This design was run with modified .lib files in place of the original ASAP7 PDK's. Gate delays, capacitances and power were changed (see the excerpt below), so these are not the results of the original ASAP7. The PDK's .lef, .gds and wire RC files are unchanged.

$ cat src/rtl/sha3_pkg.sv
// Shared definitions for the SHA-3 squeeze/output path.
// Contents: mode encoding, Keccak state constants, and helpers that give the rate
// (bytes per squeezed block) and the total digest length for a command.
package sha3_pkg;

    localparam int unsigned KECCAK_STATE_W = 1600;
    localparam int unsigned LANE_W         = 64;

    typedef enum logic [2:0] {
        ModeSha3_224 = 3'd0,
        ModeSha3_256 = 3'd1,
        ModeSha3_384 = 3'd2,
        ModeSha3_512 = 3'd3,
        ModeShake128 = 3'd4,
        ModeShake256 = 3'd5,
        ModeFull     = 3'd6,
        ModeRsvd     = 3'd7
    } sha3_mode_e;

    // Reserved encoding behaves exactly like SHA3-256.
    function automatic logic [7:0] rate_bytes(sha3_mode_e mode);
        case (mode)
            ModeSha3_224: rate_bytes = 8'd144;
            ModeSha3_256: rate_bytes = 8'd136;
            ModeSha3_384: rate_bytes = 8'd104;
            ModeSha3_512: rate_bytes = 8'd72;
            ModeShake128: rate_bytes = 8'd168;
            ModeShake256: rate_bytes = 8'd136;
            ModeFull:     rate_bytes = 8'd200;
            default:      rate_bytes = 8'd136;
        endcase
    endfunction

    function automatic int unsigned digest_bytes(sha3_mode_e mode, int unsigned len);
        case (mode)
            ModeSha3_224: digest_bytes = 28;
            ModeSha3_256: digest_bytes = 32;
            ModeSha3_384: digest_bytes = 48;
            ModeSha3_512: digest_bytes = 64;
            ModeShake128: digest_bytes = len;
            ModeShake256: digest_bytes = len;
            ModeFull:     digest_bytes = 200;
            default:      digest_bytes = 32;
        endcase
    endfunction

endpackage

$ cat src/rtl/sha3_squeeze_stream_if.sv
// AXI4-Stream bundle carrying digest bytes out of the squeeze block.
// Signals: tdata/tkeep/tvalid/tlast driven by the master, tready by the slave.
interface sha3_squeeze_stream_if #(
    parameter int unsigned DATA_WIDTH = 64
);
    logic [DATA_WIDTH-1:0]   tdata;
    logic [DATA_WIDTH/8-1:0] tkeep;
    logic                    tvalid;
    logic                    tready;
    logic                    tlast;

    modport master (output tdata, output tkeep, output tvalid, output tlast, input tready);
    modport slave  (input tdata, input tkeep, input tvalid, input tlast, output tready);
endinterface

$ cat src/rtl/sha3_beat_shifter.sv
// Rate-wide byte shift register feeding the output stream.
// Ports:
//   clk, rst   clock and synchronous active-high reset (clears the register)
//   load       capture the first `rate` bytes of load_data, zeroing the rest
//   shift      drop one beat worth of bytes (the current beat has been taken)
//   load_data  full Keccak state, stream byte k at [8k +: 8]
//   rate       number of valid bytes in a block
//   beat       current output beat, byte order set by MSB_FIRST
module sha3_beat_shifter
    import sha3_pkg::*;
#(
    parameter int unsigned DATA_WIDTH = 64,
    parameter bit          MSB_FIRST  = 1'b0
) (
    input  logic                      clk,
    input  logic                      rst,
    input  logic                      load,
    input  logic                      shift,
    input  logic [KECCAK_STATE_W-1:0] load_data,
    input  logic [7:0]                rate,
    output logic [DATA_WIDTH-1:0]     beat
);
    localparam int unsigned BEAT_BYTES  = DATA_WIDTH / 8;
    localparam int unsigned STATE_BYTES = KECCAK_STATE_W / 8;

    logic [KECCAK_STATE_W-1:0] sr_q;
    logic [KECCAK_STATE_W-1:0] masked;

    // Capacity bytes never leave the block.
    always_comb begin
        masked = '0;
        for (int k = 0; k < STATE_BYTES; k++) begin
            if (8'(k) < rate) begin
                masked[8*k +: 8] = load_data[8*k +: 8];
            end
        end
    end

    always_ff @(posedge clk) begin
        if (rst) begin
            sr_q <= '0;
        end else if (load) begin
            sr_q <= masked;
        end else if (shift) begin
            sr_q <= sr_q >> DATA_WIDTH;
        end
    end

    // Oldest byte always sits at sr_q[7:0]; only the lane placement differs.
    always_comb begin
        beat = '0;
        for (int i = 0; i < BEAT_BYTES; i++) begin
            if (MSB_FIRST) begin
                beat[DATA_WIDTH-1-8*i -: 8] = sr_q[8*i +: 8];
            end else begin
                beat[8*i +: 8] = sr_q[8*i +: 8];
            end
        end
    end

endmodule

$ cat src/rtl/sha3_squeeze_stream.sv
// Streams SHA3/SHAKE digest bytes (or the raw state) from the Keccak core onto AXI4-Stream.
// Ports:
//   ACLK, ARESET          clock, synchronous active-high reset
//   cmd_valid/ready       command handshake; cmd_mode selects the function, cmd_len is
//                         the SHAKE output length in bytes
//   st_valid/ready        permuted state handshake, st_data is the 1600-bit state
//   perm_req              one-cycle request for another Keccak-f (SHAKE multi-block)
//   done                  one-cycle pulse when a command completes
//   m_axis                AXI4-Stream master carrying the digest
module sha3_squeeze_stream
    import sha3_pkg::*;
#(
    parameter int unsigned DATA_WIDTH = 64,
    parameter int unsigned LEN_W      = 16,
    parameter bit          MSB_FIRST  = 1'b0
) (
    input  logic                      ACLK,
    input  logic                      ARESET,
    input  logic                      cmd_valid,
    output logic                      cmd_ready,
    input  logic [2:0]                cmd_mode,
    input  logic [LEN_W-1:0]          cmd_len,
    input  logic                      st_valid,
    output logic                      st_ready,
    input  logic [KECCAK_STATE_W-1:0] st_data,
    output logic                      perm_req,
    output logic                      done,
    sha3_squeeze_stream_if.master     m_axis
);
    localparam int unsigned BEAT_BYTES = DATA_WIDTH / 8;
    // Full-state dumps need 200 even when LEN_W is narrow.
    localparam int unsigned CNT_W      = (LEN_W > 8) ? LEN_W : 8;

    if (!(DATA_WIDTH == 8 || DATA_WIDTH == 16 || DATA_WIDTH == 32 || DATA_WIDTH == 64))
    begin : g_bad_width
        $error("sha3_squeeze_stream: DATA_WIDTH must be 8, 16, 32 or 64");
    end

    typedef enum logic [1:0] {StIdle, StLoad, StStream} state_e;

    state_e             state_q;
    sha3_mode_e         mode_q;
    logic [CNT_W-1:0]   remaining_q;
    logic [7:0]         blk_q;
    logic               cmd_ready_q;
    logic               st_ready_q;
    logic               tvalid_q;
    logic               perm_q;
    logic               done_q;

    logic [CNT_W-1:0]      cmd_bytes;
    logic [7:0]            cur_rate;
    logic                  last_beat;
    logic                  beat_fire;
    logic                  load_fire;
    logic [BEAT_BYTES-1:0] keep;
    logic [DATA_WIDTH-1:0] beat;

    assign cmd_bytes = CNT_W'(digest_bytes(sha3_mode_e'(cmd_mode), 32'(cmd_len)));
    assign cur_rate  = rate_bytes(mode_q);
    assign last_beat = remaining_q <= CNT_W'(BEAT_BYTES);
    assign beat_fire = tvalid_q && m_axis.tready;
    assign load_fire = (state_q == StLoad) && st_valid && st_ready_q;

    always_ff @(posedge ACLK) begin
        if (ARESET) begin
            state_q     <= StIdle;
            mode_q      <= ModeSha3_224;
            remaining_q <= '0;
            blk_q       <= '0;
            cmd_ready_q <= 1'b0;
            st_ready_q  <= 1'b0;
            tvalid_q    <= 1'b0;
            perm_q      <= 1'b0;
            done_q      <= 1'b0;
        end else begin
            perm_q <= 1'b0;
            done_q <= 1'b0;
            unique case (state_q)
                StIdle: begin
                    cmd_ready_q <= 1'b1;
                    if (cmd_valid && cmd_ready_q) begin
                        if (cmd_bytes == '0) begin
                            // Zero-length SHAKE: nothing to stream, just complete.
                            done_q <= 1'b1;
                        end else begin
                            mode_q      <= sha3_mode_e'(cmd_mode);
                            remaining_q <= cmd_bytes;
                            cmd_ready_q <= 1'b0;
                            st_ready_q  <= 1'b1;
                            state_q     <= StLoad;
                        end
                    end
                end
                StLoad: begin
                    if (load_fire) begin
                        st_ready_q <= 1'b0;
                        tvalid_q   <= 1'b1;
                        blk_q      <= cur_rate;
                        state_q    <= StStream;
                    end
                end
                StStream: begin
                    if (beat_fire) begin
                        if (last_beat) begin
                            tvalid_q    <= 1'b0;
                            remaining_q <= '0;
                            done_q      <= 1'b1;
                            cmd_ready_q <= 1'b1;
                            state_q     <= StIdle;
                        end else begin
                            remaining_q <= remaining_q - CNT_W'(BEAT_BYTES);
                            blk_q       <= blk_q - 8'(BEAT_BYTES);
                            // Rate is a multiple of the beat, so blocks end on a beat boundary.
                            if (blk_q == 8'(BEAT_BYTES)) begin
                                tvalid_q   <= 1'b0;
                                perm_q     <= 1'b1;
                                st_ready_q <= 1'b1;
                                state_q    <= StLoad;
                            end
                        end
                    end
                end
                default: state_q <= StIdle;
            endcase
        end
    end

    // remaining_q exceeds the beat size on every beat but the last, giving all-ones there.
    always_comb begin
        keep = '0;
        for (int i = 0; i < BEAT_BYTES; i++) begin
            if (MSB_FIRST) begin
                keep[BEAT_BYTES-1-i] = tvalid_q && (remaining_q > CNT_W'(i));
            end else begin
                keep[i] = tvalid_q && (remaining_q > CNT_W'(i));
            end
        end
    end

    sha3_beat_shifter #(
        .DATA_WIDTH (DATA_WIDTH),
        .MSB_FIRST  (MSB_FIRST)
    ) u_shifter (
        .clk       (ACLK),
        .rst       (ARESET),
        .load      (load_fire),
        .shift     (beat_fire),
        .load_data (st_data),
        .rate      (cur_rate),
        .beat      (beat)
    );

    assign cmd_ready     = cmd_ready_q;
    assign st_ready      = st_ready_q;
    assign perm_req      = perm_q;
    assign done          = done_q;
    assign m_axis.tdata  = beat;
    assign m_axis.tkeep  = keep;
    assign m_axis.tvalid = tvalid_q;
    assign m_axis.tlast  = tvalid_q && last_beat;

endmodule

$ cat src/flat_wrapper.sv
// flat-port wrapper written by rule: the top's interface ports become plain ports
module sha3_squeeze_stream_flat import sha3_pkg::*;
#(
    parameter int unsigned DATA_WIDTH = 64,
    parameter int unsigned LEN_W      = 16,
    parameter bit          MSB_FIRST  = 1'b0
)
  (ACLK, ARESET, cmd_valid, cmd_ready, cmd_mode, cmd_len, st_valid, st_ready, st_data, perm_req, done, m_axis_tdata, m_axis_tkeep, m_axis_tvalid, m_axis_tlast, m_axis_tready);
  sha3_squeeze_stream_if #(.DATA_WIDTH(DATA_WIDTH)) m_axis_i ();
  input  logic ACLK;
  input  logic ARESET;
  input  logic cmd_valid;
  output logic cmd_ready;
  input  logic [2:0] cmd_mode;
  input  logic [LEN_W-1:0] cmd_len;
  input  logic st_valid;
  output logic st_ready;
  input  logic [KECCAK_STATE_W-1:0] st_data;
  output logic perm_req;
  output logic done;
  output wire logic [$bits(m_axis_i.tdata)-1:0] m_axis_tdata;
  output wire logic [$bits(m_axis_i.tkeep)-1:0] m_axis_tkeep;
  output wire logic [$bits(m_axis_i.tvalid)-1:0] m_axis_tvalid;
  output wire logic [$bits(m_axis_i.tlast)-1:0] m_axis_tlast;
  input wire logic [$bits(m_axis_i.tready)-1:0] m_axis_tready;
  assign m_axis_tdata = m_axis_i.tdata;
  assign m_axis_tkeep = m_axis_i.tkeep;
  assign m_axis_tvalid = m_axis_i.tvalid;
  assign m_axis_tlast = m_axis_i.tlast;
  assign m_axis_i.tready = m_axis_tready;
  sha3_squeeze_stream #(.DATA_WIDTH(DATA_WIDTH), .LEN_W(LEN_W), .MSB_FIRST(MSB_FIRST)) u_core (.ACLK(ACLK), .ARESET(ARESET), .cmd_valid(cmd_valid), .cmd_ready(cmd_ready), .cmd_mode(cmd_mode), .cmd_len(cmd_len), .st_valid(st_valid), .st_ready(st_ready), .st_data(st_data), .perm_req(perm_req), .done(done), .m_axis(m_axis_i));
endmodule
$ cat config.mk
export PLATFORM = asap7
export DESIGN_NAME = sha3_squeeze_stream_flat
export DESIGN_NICKNAME = d
export VERILOG_FILES = /design/src/rtl/sha3_pkg.sv /design/src/rtl/sha3_squeeze_stream_if.sv /design/src/rtl/sha3_beat_shifter.sv /design/src/rtl/sha3_squeeze_stream.sv /design/src/flat_wrapper.sv
export SDC_FILE = /design/constraint.sdc
export NUM_CORES = 2
export LEC_CHECK = 0
export BUFFER_PORTS_ARGS = -buffer_cell BUFx4_ASAP7_75t_R
export CAP_MARGIN = 5
export CORE_AREA = 1 1 56.9 57.1
export CORNER = TC
export DETAILED_ROUTE_END_ITERATION = 8
export DIE_AREA = 0 0 57.9 58.1
export REMOVE_ABC_BUFFERS = 1
export SLEW_MARGIN = 20
export SYNTH_ARGS = -nofsm -noshare
export SYNTH_HDL_FRONTEND = slang
export SYNTH_HIERARCHICAL = 1
export SYNTH_MINIMUM_KEEP_SIZE = 0
export SYNTH_SLANG_ARGS = --single-unit
export TC_NLDM_LIB_FILES = /design/modified/asap7sc7p5t_AO_RVT_TT_nldm_211120.lib /design/modified/asap7sc7p5t_INVBUF_RVT_TT_nldm_220122.lib /design/modified/asap7sc7p5t_OA_RVT_TT_nldm_211120.lib /design/modified/asap7sc7p5t_SIMPLE_RVT_TT_nldm_211120.lib /design/modified/asap7sc7p5t_SEQ_RVT_TT_nldm_220123.lib
export TNS_END_PERCENT = 20
$ cat constraint.sdc
# times in ps, capacitances in fF
create_clock -name ACLK -period 1700 [get_ports ACLK]
set_input_delay 255 -clock ACLK [delete_from_list [all_inputs] [get_ports ACLK]]
set_output_delay 255 -clock ACLK [all_outputs]
set_load 1 [all_outputs]
$ cat asap7_excerpts/config.mk
# Excerpt of asap7/config.mk
# The design's config.mk overrides what is set with ?=.
export DONT_USE_CELLS          = *x1p*_ASAP7* *xp*_ASAP7*
export DONT_USE_CELLS          += SDF* ICG*
export IO_PLACER_H             ?= M4
export IO_PLACER_V             ?= M5
export MIN_ROUTING_LAYER       ?= M2
export MIN_CLK_ROUTING_LAYER   ?= M4
export MAX_ROUTING_LAYER       ?= M7
$ cat asap7_excerpts/tech.lef
# Excerpt of asap7/lef/asap7_tech_1x_201209.lef
LAYER M1
  TYPE ROUTING ;
  DIRECTION VERTICAL ;
  PITCH 0.036 ;
  WIDTH 0.018 ;
END M1
LAYER M2
  TYPE ROUTING ;
  DIRECTION HORIZONTAL ;
  WIDTH 0.018 ;
  PITCH 0.045 0.036 ;
END M2
LAYER M3
  TYPE ROUTING ;
  DIRECTION VERTICAL ;
  PITCH 0.036 ;
  WIDTH 0.018 ;
END M3
LAYER M4
  TYPE ROUTING ;
  DIRECTION HORIZONTAL ;
  PITCH 0.048 ;
  WIDTH 0.024 ;
END M4
LAYER M5
  TYPE ROUTING ;
  DIRECTION VERTICAL ;
  PITCH 0.048 ;
  WIDTH 0.024 ;
END M5
LAYER M6
  TYPE ROUTING ;
  DIRECTION HORIZONTAL ;
  PITCH 0.064 ;
  WIDTH 0.032 ;
END M6
LAYER M7
  TYPE ROUTING ;
  DIRECTION VERTICAL ;
  PITCH 0.064 ;
  WIDTH 0.032 ;
  TYPE ROUTING ;
  DIRECTION VERTICAL ;
END M7
# Excerpt of asap7/lef/asap7sc7p5t_28_R_1x_220121a.lef
SITE asap7sc7p5t
  CLASS CORE ;
  SIZE 0.054 BY 0.270 ;
END asap7sc7p5t
$ cat asap7_excerpts/setRC.tcl
# Excerpt of asap7/setRC.tcl
# Resistance in kohm and capacitance in fF, per um of wire. Final timing uses extracted values instead.
set_layer_rc -layer M2 -resistance 4.62311E-02 -capacitance 1.84542E-01
set_layer_rc -layer M3 -resistance 3.63251E-02 -capacitance 1.53955E-01
set_layer_rc -layer M4 -resistance 2.03083E-02 -capacitance 1.89434E-01
set_layer_rc -layer M5 -resistance 1.93005E-02 -capacitance 1.71593E-01
set_layer_rc -layer M6 -resistance 1.18619E-02 -capacitance 1.76146E-01
set_layer_rc -layer M7 -resistance 1.25311E-02 -capacitance 1.47030E-01
set_wire_rc -signal -resistance 3.23151E-02 -capacitance 1.73323E-01
set_wire_rc -clock -resistance 5.13971E-02 -capacitance 1.44549E-01
$ cat asap7_excerpts/modified/cells.lib
/* Modified .lib (not the original ASAP7 values) */
/* An excerpt, not the whole library; the values are the modified ones that the flow read. Cells:
   for some kinds of gate, the type with the most instances after synthesis. Some cells of the worst
   setup path after synthesis are included. Delay tables are given for some arcs of that path, cut
   to the rows and columns near its slews and loads. The other tables are samples, cut to their
   first index points. Units and nominal conditions, the same in each file, are given once.
   Everything else is left out. */
/* /design/modified/asap7sc7p5t_AO_RVT_TT_nldm_211120.lib (modified) */
library (asap7sc7p5t_AO_RVT_TT_nldm_211120) {
  delay_model : table_lookup;
  capacitive_load_unit (1,ff);
  leakage_power_unit : "1pW";
  time_unit : "1ps";
  voltage_unit : "1V";
  nom_voltage : 0.7;
  lu_table_template (delay_template_7x7_x1) {
    variable_1 : input_net_transition;
    variable_2 : total_output_net_capacitance;
  }
  cell (AO21x1_ASAP7_75t_R) {
    area : 0.08748;
    leakage_power () {
      value : 110.413;
    }
    pin (Y) {
      direction : output;
      function : "(A1 * A2) + (B)";
      max_capacitance : 46.08;
      timing () {
        related_pin : "A1";
        timing_sense : positive_unate;
        timing_type : combinational;
        cell_rise (delay_template_7x7_x1) {
          index_1 ("5, 10, 20");
          index_2 ("0.72, 1.44");
          values ( \
            "15.8188, 18.9236", \
            "16.8699, 19.9732", \
            "18.8007, 21.9073" \
          );
        }
      }
    }
    pin (A1) {
      direction : input;
      capacitance : 0.478181;
    }
    pin (A2) {
      direction : input;
      capacitance : 0.490217;
    }
    pin (B) {
      direction : input;
      capacitance : 0.490834;
    }
  }
}
/* /design/modified/asap7sc7p5t_INVBUF_RVT_TT_nldm_220122.lib (modified) */
library (asap7sc7p5t_INVBUF_RVT_TT_nldm_211120) {
  lu_table_template (delay_template_7x7_x1) {
    variable_1 : input_net_transition;
    variable_2 : total_output_net_capacitance;
  }
  power_lut_template (power_template_7x7_x1) {
    variable_1 : input_transition_time;
    variable_2 : total_output_net_capacitance;
  }
  cell (BUFx2_ASAP7_75t_R) {
    area : 0.0729;
    leakage_power () {
      value : 124.148;
    }
    pin (Y) {
      direction : output;
      function : "A";
      max_capacitance : 92.16;
      timing () {
        related_pin : "A";
        timing_sense : positive_unate;
        timing_type : combinational;
        cell_rise (delay_template_7x7_x1) {
          index_1 ("20, 40, 80");
          index_2 ("1.44, 2.88, 5.76, 11.52");
          values ( \
            "33.3115, 38.2725, 47.3026, 64.5599", \
            "41.4437, 46.56, 55.6844, 73.0154", \
            "52.4632, 57.732, 66.9225, 84.3466" \
          );
        }
      }
      internal_power () {
        related_pin : "A";
        rise_power (power_template_7x7_x1) {
          index_1 ("5, 10");
          index_2 ("1.44, 2.88, 5.76");
          values ( \
            "0.179007, 0.187567, 0.195297", \
            "0.175252, 0.183102, 0.191856" \
          );
        }
      }
    }
    pin (A) {
      direction : input;
      capacitance : 0.518251;
    }
  }
  cell (INVx1_ASAP7_75t_R) {
    area : 0.04374;
    leakage_power () {
      value : 79.8077;
    }
    pin (Y) {
      direction : output;
      function : "!A";
      max_capacitance : 46.08;
      timing () {
        related_pin : "A";
        timing_sense : negative_unate;
        timing_type : combinational;
        cell_rise (delay_template_7x7_x1) {
          index_1 ("20, 40");
          index_2 ("1.44, 2.88");
          values ( \
            "21.9868, 30.477", \
            "29.806, 40.66" \
          );
        }
        cell_fall (delay_template_7x7_x1) {
          index_1 ("5, 10");
          index_2 ("0.72, 1.44");
          values ( \
            "8.64746, 12.0906", \
            "11.1067, 14.6298" \
          );
        }
      }
    }
    pin (A) {
      direction : input;
      capacitance : 0.508341;
    }
  }
}
/* /design/modified/asap7sc7p5t_OA_RVT_TT_nldm_211120.lib (modified) */
library (asap7sc7p5t_OA_RVT_TT_nldm_211120) {
  lu_table_template (delay_template_7x7_x1) {
    variable_1 : input_net_transition;
    variable_2 : total_output_net_capacitance;
  }
  power_lut_template (power_template_7x7_x1) {
    variable_1 : input_transition_time;
    variable_2 : total_output_net_capacitance;
  }
  cell (OA211x2_ASAP7_75t_R) {
    area : 0.11664;
    leakage_power () {
      value : 150.524;
    }
    pin (Y) {
      direction : output;
      function : "(A1 * B * C) + (A2 * B * C)";
      max_capacitance : 92.16;
      internal_power () {
        related_pin : "C";
        when : "(!A1 * A2 * B)";
        rise_power (power_template_7x7_x1) {
          index_1 ("5, 10, 20");
          index_2 ("1.44, 2.88");
          values ( \
            "0.202521, 0.209173", \
            "0.200399, 0.207201", \
            "0.198889, 0.205169" \
          );
        }
      }
    }
    pin (A1) {
      direction : input;
      capacitance : 0.453926;
    }
    pin (A2) {
      direction : input;
      capacitance : 0.480724;
    }
    pin (B) {
      direction : input;
      capacitance : 0.366245;
    }
    pin (C) {
      direction : input;
      capacitance : 0.376142;
    }
  }
  cell (OA21x2_ASAP7_75t_R) {
    area : 0.10206;
    pin (Y) {
      direction : output;
      function : "(A1 * B) + (A2 * B)";
      max_capacitance : 92.16;
      timing () {
        related_pin : "A2";
        timing_sense : positive_unate;
        timing_type : combinational;
        cell_rise (delay_template_7x7_x1) {
          index_1 ("20, 40, 80");
          index_2 ("1.44, 2.88");
          values ( \
            "31.6027, 36.274", \
            "38.377, 43.1123", \
            "47.2776, 52.049" \
          );
        }
      }
    }
    pin (A1) {
      direction : input;
      capacitance : 0.515856;
    }
    pin (A2) {
      direction : input;
      capacitance : 0.543949;
    }
    pin (B) {
      direction : input;
      capacitance : 0.532568;
    }
  }
}
/* /design/modified/asap7sc7p5t_SIMPLE_RVT_TT_nldm_211120.lib (modified) */
library (asap7sc7p5t_SIMPLE_RVT_TT_nldm_211120) {
  lu_table_template (delay_template_7x7_x1) {
    variable_1 : input_net_transition;
    variable_2 : total_output_net_capacitance;
  }
  cell (AND3x1_ASAP7_75t_R) {
    area : 0.08748;
    leakage_power () {
      value : 129.98;
    }
    pin (Y) {
      direction : output;
      function : "(A * B * C)";
      max_capacitance : 46.08;
    }
    pin (A) {
      direction : input;
      capacitance : 0.684116;
    }
    pin (B) {
      direction : input;
      capacitance : 0.641497;
    }
    pin (C) {
      direction : input;
      capacitance : 0.640656;
    }
  }
  cell (AND4x1_ASAP7_75t_R) {
    area : 0.10206;
    pin (Y) {
      direction : output;
      function : "(A * B * C * D)";
      max_capacitance : 46.08;
      timing () {
        related_pin : "A";
        timing_sense : positive_unate;
        timing_type : combinational;
        cell_rise (delay_template_7x7_x1) {
          index_1 ("40, 80");
          index_2 ("0.72, 1.44");
          values ( \
            "56.9063, 63.6618", \
            "68.4892, 75.2797" \
          );
        }
      }
    }
    pin (A) {
      direction : input;
      capacitance : 0.689759;
    }
    pin (B) {
      direction : input;
      capacitance : 0.640924;
    }
    pin (C) {
      direction : input;
      capacitance : 0.637193;
    }
    pin (D) {
      direction : input;
      capacitance : 0.658624;
    }
  }
  cell (NAND2x1_ASAP7_75t_R) {
    area : 0.08748;
    leakage_power () {
      value : 87.5861;
    }
    pin (Y) {
      direction : output;
      function : "(!A) + (!B)";
      max_capacitance : 46.08;
      timing () {
        related_pin : "A";
        timing_sense : negative_unate;
        timing_type : combinational;
        cell_rise (delay_template_7x7_x1) {
          index_1 ("5, 10");
          index_2 ("0.72, 1.44, 2.88");
          values ( \
            "16.4996, 21.2127, 30.4053", \
            "19.2271, 24.0949, 33.2568" \
          );
        }
      }
    }
    pin (A) {
      direction : input;
      capacitance : 1.04959;
    }
    pin (B) {
      direction : input;
      capacitance : 1.04975;
    }
  }
  cell (NOR2x1_ASAP7_75t_R) {
    area : 0.08748;
    leakage_power () {
      value : 86.1659;
    }
    pin (Y) {
      direction : output;
      function : "(!A * !B)";
      max_capacitance : 46.08;
      timing () {
        related_pin : "A";
        timing_sense : negative_unate;
        timing_type : combinational;
        cell_rise (delay_template_7x7_x1) {
          index_1 ("5, 10, 20");
          index_2 ("0.72, 1.44, 2.88");
          values ( \
            "11.5852, 15.0874, 21.9867", \
            "13.4621, 16.9919, 23.9271", \
            "16.4421, 20.3699, 27.3423" \
          );
        }
      }
    }
    pin (A) {
      direction : input;
      capacitance : 0.981333;
    }
    pin (B) {
      direction : input;
      capacitance : 0.996836;
    }
  }
  cell (OR2x2_ASAP7_75t_R) {
    area : 0.08748;
    leakage_power () {
      value : 219.272;
    }
    pin (Y) {
      direction : output;
      function : "(A) + (B)";
      max_capacitance : 92.16;
    }
    pin (A) {
      direction : input;
      capacitance : 0.567523;
    }
    pin (B) {
      direction : input;
      capacitance : 0.583256;
    }
  }
  cell (OR3x1_ASAP7_75t_R) {
    area : 0.08748;
    pin (Y) {
      direction : output;
      function : "(A) + (B) + (C)";
      max_capacitance : 46.08;
      timing () {
        related_pin : "B";
        timing_sense : positive_unate;
        timing_type : combinational;
        cell_fall (delay_template_7x7_x1) {
          index_1 ("5, 10, 20");
          index_2 ("0.72, 1.44, 2.88");
          values ( \
            "40.5967, 45.9232, 54.6816", \
            "42.2845, 47.5912, 56.3791", \
            "45.8298, 51.1387, 59.9216" \
          );
        }
      }
    }
    pin (A) {
      direction : input;
      capacitance : 0.66249;
    }
    pin (B) {
      direction : input;
      capacitance : 0.619429;
    }
    pin (C) {
      direction : input;
      capacitance : 0.61975;
    }
  }
  cell (TIELOx1_ASAP7_75t_R) {
    area : 0.04374;
    leakage_power () {
      value : 1.77148;
    }
    pin (L) {
      direction : output;
      function : "0";
    }
  }
  cell (XOR2x2_ASAP7_75t_R) {
    area : 0.16038;
    leakage_power () {
      value : 263.225;
    }
    pin (Y) {
      direction : output;
      function : "(A * !B) + (!A * B)";
      max_capacitance : 92.16;
      timing () {
        related_pin : "A";
        timing_sense : positive_unate;
        timing_type : combinational;
        when : "!B";
        cell_rise (delay_template_7x7_x1) {
          index_1 ("5, 10");
          index_2 ("1.44, 2.88");
          values ( \
            "37.1797, 43.4852", \
            "39.1267, 45.4279" \
          );
        }
      }
    }
    pin (A) {
      direction : input;
      capacitance : 0.893212;
    }
    pin (B) {
      direction : input;
      capacitance : 0.94287;
    }
  }
}
/* /design/modified/asap7sc7p5t_SEQ_RVT_TT_nldm_220123.lib (modified) */
library (asap7sc7p5t_SEQ_RVT_TT_nldm_220123) {
  lu_table_template (delay_template_7x7) {
    variable_1 : input_net_transition;
    variable_2 : total_output_net_capacitance;
  }
  power_lut_template (passive_power_template_7x1) {
    variable_1 : input_transition_time;
  }
  cell (DFFHQNx1_ASAP7_75t_R) {
    area : 0.2916;
    leakage_power () {
      value : 305.55;
    }
    pin (QN) {
      direction : output;
      function : "IQN";
      max_capacitance : 46.08;
      timing () {
        related_pin : "CLK";
        timing_sense : non_unate;
        timing_type : rising_edge;
        cell_rise (delay_template_7x7) {
          index_1 ("5, 10, 20");
          index_2 ("0.72, 1.44, 2.88");
          values ( \
            "68.453, 75.5674, 87.1546", \
            "70.9725, 78.095, 89.6846", \
            "75.7296, 82.8541, 94.4424" \
          );
        }
      }
    }
    pin (CLK) {
      direction : input;
      capacitance : 0.479483;
      internal_power () {
        when : "(!D * !QN)";
        fall_power (passive_power_template_7x1) {
          index_1 ("5, 10");
          values ( \
            "0.832064, 0.827087" \
          );
        }
      }
    }
    pin (D) {
      direction : input;
      capacitance : 0.56441;
    }
    ff (IQN,IQNN) {
      clocked_on : "CLK";
      next_state : "!D";
    }
  }
}
# results with the modified .lib
* The excerpt's cells in the synthesized netlist
** Cells by type
- BUFx2 :: count 1638, area of all instances 119.410 um2
- DFFHQNx1 :: count 1631, area of all instances 475.600 um2
- AO21x1 :: count 1190, area of all instances 104.101 um2
- NAND2x1 :: count 1106, area of all instances 96.753 um2
- OA211x2 :: count 967, area of all instances 112.791 um2
- INVx1 :: count 653, area of all instances 28.562 um2
- OA21x2 :: count 500, area of all instances 51.030 um2
- AND3x1 :: count 416, area of all instances 36.392 um2
- NOR2x1 :: count 390, area of all instances 34.117 um2
- AND4x1 :: count 309, area of all instances 31.537 um2
- OR2x2 :: count 286, area of all instances 25.019 um2
- OR3x1 :: count 37, area of all instances 3.237 um2
- XOR2x2 :: count 3, area of all instances 0.481 um2
- TIELOx1 :: count 1, area of all instances 0.044 um2
- types not in the excerpt (32) :: count 1264, area of all instances 151.574 um2
- total :: count 10391, area of all instances 1270.647 um2

* Worst setup path after synthesis, arc by arc
OpenSTA, ideal clock, no wires.
** Launch
- Path kind :: input -> register
- Arrival at the input port :: 255.0 ps
** Arcs
- INVx1 :: timing arc A to Y, edge in and out rise to fall, slew at the input 0.0 ps, output load 1.10 fF, arc delay 8.0 ps, arrival at the output 263.0 ps
- OR3x1 :: timing arc B to Y, edge in and out fall to fall, slew at the input 12.1 ps, output load 0.87 fF, arc delay 44.1 ps, arrival at the output 307.1 ps
- INVx1 :: timing arc A to Y, edge in and out fall to rise, slew at the input 20.1 ps, output load 1.58 fF, arc delay 22.8 ps, arrival at the output 329.9 ps
- BUFx3 :: timing arc A to Y, edge in and out rise to rise, slew at the input 27.2 ps, output load 4.96 fF, arc delay 41.6 ps, arrival at the output 371.5 ps
- BUFx3 :: timing arc A to Y, edge in and out rise to rise, slew at the input 28.6 ps, output load 6.02 fF, arc delay 44.4 ps, arrival at the output 415.9 ps
- BUFx2 :: timing arc A to Y, edge in and out rise to rise, slew at the input 33.1 ps, output load 5.37 fF, arc delay 51.5 ps, arrival at the output 467.5 ps
- BUFx2 :: timing arc A to Y, edge in and out rise to rise, slew at the input 41.4 ps, output load 9.05 fF, arc delay 66.0 ps, arrival at the output 533.5 ps
- AND4x1 :: timing arc A to Y, edge in and out rise to rise, slew at the input 65.2 ps, output load 0.54 fF, arc delay 62.5 ps, arrival at the output 596.0 ps
- OA21x2 :: timing arc A2 to Y, edge in and out rise to rise, slew at the input 22.9 ps, output load 0.56 fF, arc delay 29.7 ps, arrival at the output 625.7 ps
** At the end point
- Data arrival time :: 625.7 ps
- Data required time :: 1670.4 ps
- Setup slack :: 1044.7 ps

# results with the modified .lib
==> qor.csv <==
metric,value,unit
Setup TNS,0,ps
CTS tree,built,
critical path startpoint category,flop,
crit end category,flop,
"Cell Area, Placed",0.00135,mm2
Max Buffers Root-to-Sink,4,
cells after synthesis,10400,
slew margin rel.,5.94,%
Area contributors post-synth,"DFFHQNx1 37%, BUFx2 9.4%, OA211x2 8.9%",
Synth Cell Area,0.00127,mm2
Finished Cell Area,0.00141,mm2
Routability Congestion,0.626,
Die H,58.1,um
FF-to-FF Start,u_core/state_q[0],
pwr dens,2250,mW/mm2
final clock skew,19.7,ps
initial core utilization,40.7,%
grt ovf,0,
maxcap violations,0,
CTS H-tree depth,3,
switch share,20.6,%
GRT Util Overall,16.7,%
worst r2r path cells,10,
register area share after synthesis,37.4,%
Critical Path Slowest Stage Cell,BUFx3,
most used flip-flop cell after synthesis,DFFHQNx1,
final setup fails,0,
Yosys Warn Count,34,
"delay-heaviest family, CP",buffers and inverters,
Int Pwr,2.52,mW
layout cell share with drive strength beyond 1,37.8,%
M3 routed WL,22600,um
reg2reg end,u_core/u_shifter/sr_q[626],
clk sinks,1631,
drt initial violations,3210,
clock root buffer,BUFx16f,
CP peak stage delay,128,ps
# diodes,0,
Yosys reg bits,1631,
number of buffer and inverter stages on the critical path,6,
Hold Slack,80.3,ps
Final Hold Viols,0,
status,"complete, no violations",
Post-CTS Setup Bufs,0,
Worst-Margin Slew,301,ps
RSZ-0062 raised after global routing,false,
min cycle time layout,989,ps
DIE AREA,0.00336,mm2
hold_sp,u_core/u_shifter/sr_q[1088],
DP HPWL,37300,um
first-pass GRT wire length,65500,um
Hold EP,u_core/u_shifter/sr_q[1088],
via total after detailed routing,101000,
Final ANT Viol Nets,0,
critical path class,reg2reg,
clock insertion delay at the later pin of the skew report,193,ps
IO Port Bufs,1701,
cell taking the most area after synthesis,DFFHQNx1,
Die Wd,57.9,um
Critical Path Most Common Cell,BUFx3,
number of global-route vias before repair,87400,
total CTS buffers,101,
Max VDD drop,1.09,mV
WL M2,17600,um
core area,0.00312,mm2
final WL,49500,um
largest net degree at the start of global routing,126,
fmax,1010,MHz
leakage power figure,1660,nW
M4 wire length,6660,um
min-delay worst type,reg2reg,
number of remaining DRC errors,0,
CP Max Fanout,67,
"Async S/R FF share, synth",0,%
vias per cell,8.92,
Area Growth Syn to Fin,11.3,%
internal reg-to-reg setup slack,711,ps
"Reg clk slew, reported paths",29,ps
1st-pass router iterations,5,
final period utilization,58.2,%
sequential power share,53.9,%
switching power,0.655,mW
Crit path required time,1863,ps
cell row count,207,
"Power, Total",3.18,mW
routed wire length per instance,4.36,um
Comb power frac,11.6,%
hold_buf cts,0,
crit-path cells,"INVx1, NAND2x1, OR3x1, INVx4, BUFx3, BUFx3, BUFx3, BUFx6f, AND4x1, OA21x2",
post-layout net count,12300,
pins over their slew limit,0,
Layout fillers,15600,
worst hold stages,1,
post-synth top area share,37.4,%
post-cts sizing count,0,
Yosys cell types,46,
I/O Pins,1702,
Avg Inst Size Synth,0.122,um2
clock power share,34.5,%
CP Data Arrival Time,1152,ps
==> registers in the layout (all words and copies together), names as in the netlist <==
name,count
u_core/u_shifter/sr_q,1600
u_core/remaining_q,16
u_core/blk_q,5
u_core/mode_q,3
u_core/state_q,2
u_core/cmd_ready,1
u_core/done,1
u_core/m_axis.tvalid,1
u_core/perm_req,1
u_core/st_ready,1
==> metal layers <==
| metal | track usage [%] | part of all wire (%) | vias to the layer above |
|---|---|---|---|
| M1 | - | - | 36300 |
| M2 | 36.1 | 36 | 55500 |
| M3 | 32.5 | 46 | 8042 |
| M4 | 8.32 | 13 | 1318 |
| M5 | 5.14 | 5.2 | 32 |
| M6 | 0.0530 | 0.050 | 6 |
| M7 | 0 | 0.0020 | - |
==> logic make-up (layout without fill, tap and decap cells) <==
family / count (synthesis) / in the layout / share of synthesized area [%]
compound gates: 3534 / 3534 / 30.1
simple gates: 2820 / 2820 / 19.9
buf+inv: 2400 / 2719 / 12.5
flops: 1631 / 1631 / 37.4
xor+xnor: 5 / 5 / 0.0631
other cells: 1 / 13 / 0.00344
==> cells in the mapped netlist (32+ instances only) <==
library cell	number
BUFx2	1638
DFFHQNx1	1631
AO21x1	1190
NAND2x1	1106
OA211x2	967
INVx1	653
OA21x2	500
AO32x1	449
AND3x1	416
NOR2x1	390
AND4x1	309
OR2x2	286
OAI21x1	252
AND2x2	204
AOI221x1	120
BUFx3	81
OR3x1	37
OR4x1	32
==> how the worst max path moves through the flow <==
stage,startpoint,to,depth (start not counted)
after floorplan,m_axis_tready,u_core/u_shifter/sr_q[384],6
after global placement,st_valid,u_core/u_shifter/sr_q[626],10
after detailed placement,st_valid,u_core/u_shifter/sr_q[630],10
after CTS,u_core/state_q[0],u_core/u_shifter/sr_q[630],10
after global routing,u_core/state_q[0],u_core/u_shifter/sr_q[628],10
final,u_core/state_q[0],u_core/u_shifter/sr_q[626],10
==> cell usage in the layout, fill, tap and decap left out, drive strengths merged <==
master      n
AND2      212
AND3      418
AND4      310
AND5        4
AO21     1190
AO211       1
AO22        1
AO222       1
AO31        2
AO32      449
AO33        1
AOI21      19
AOI211      5
AOI221    120
BUF      1999
CKINVDC     4
DFFHQN   1631
INV       716
NAND2    1107
NOR2      390
OA21      500
OA211     967
OA31        1
OA33        8
OAI21     252
OAI22      17
OR2       287
OR3        39
OR4        34
OR5        19
TIELO      13
XNOR2       2
XOR2        3
==> worst register-to-register path, stage delays in order, from the launching register on <==
cell,delay (ps)
DFFHQNx1,121
INVx1,44
NAND2x1,33
OR3x1,69
INVx4,48
BUFx3,110
BUFx3,119
BUFx3,138
BUFx6f,119
AND4x1,125
OA21x2,32
==> power by group through the flow <==
stage	Combinational (mW)	Clock, mW	Sequential [mW]
2_1_floorplan	0.344	0	1.78
3_3_place_gp	0.355	0	1.79
3_5_place_dp	0.356	0	1.79
4_1_cts	0.358	1.10	1.72
5_1_grt	0.378	1.13	1.72
6_report	0.369	1.10	1.71
==> stage by stage <==
stage / worst slack [ps] / cells / util, %
2_1_floorplan: -19754 / 8661 / -
3_3_place_gp: 647 / 11100 / 43.2
3_5_place_dp: 640 / 11100 / 43.3
4_1_cts: 742 / 11300 / 44.9
5_1_grt: 699 / 11300 / 45.3
6_report: 711 / 11300 / 45.3
==> area by class of cell <==
class / count / area [um2] / share of cell area (%)
tap: 623 / 18.2 / 1.28
clock buffer: 120 / 46.0 / 3.25
inverter: 658 / 29.3 / 2.07
clock inverter: 62 / 6.28 / 0.444
multi-input combinational: 6359 / 636 / 45.0
timing repair buffer: 1879 / 202 / 14.3
sequential: 1631 / 476 / 33.6
tie: 13 / 0.569 / 0.0402
No activity file was read; power rests on OpenSTA's default activity.
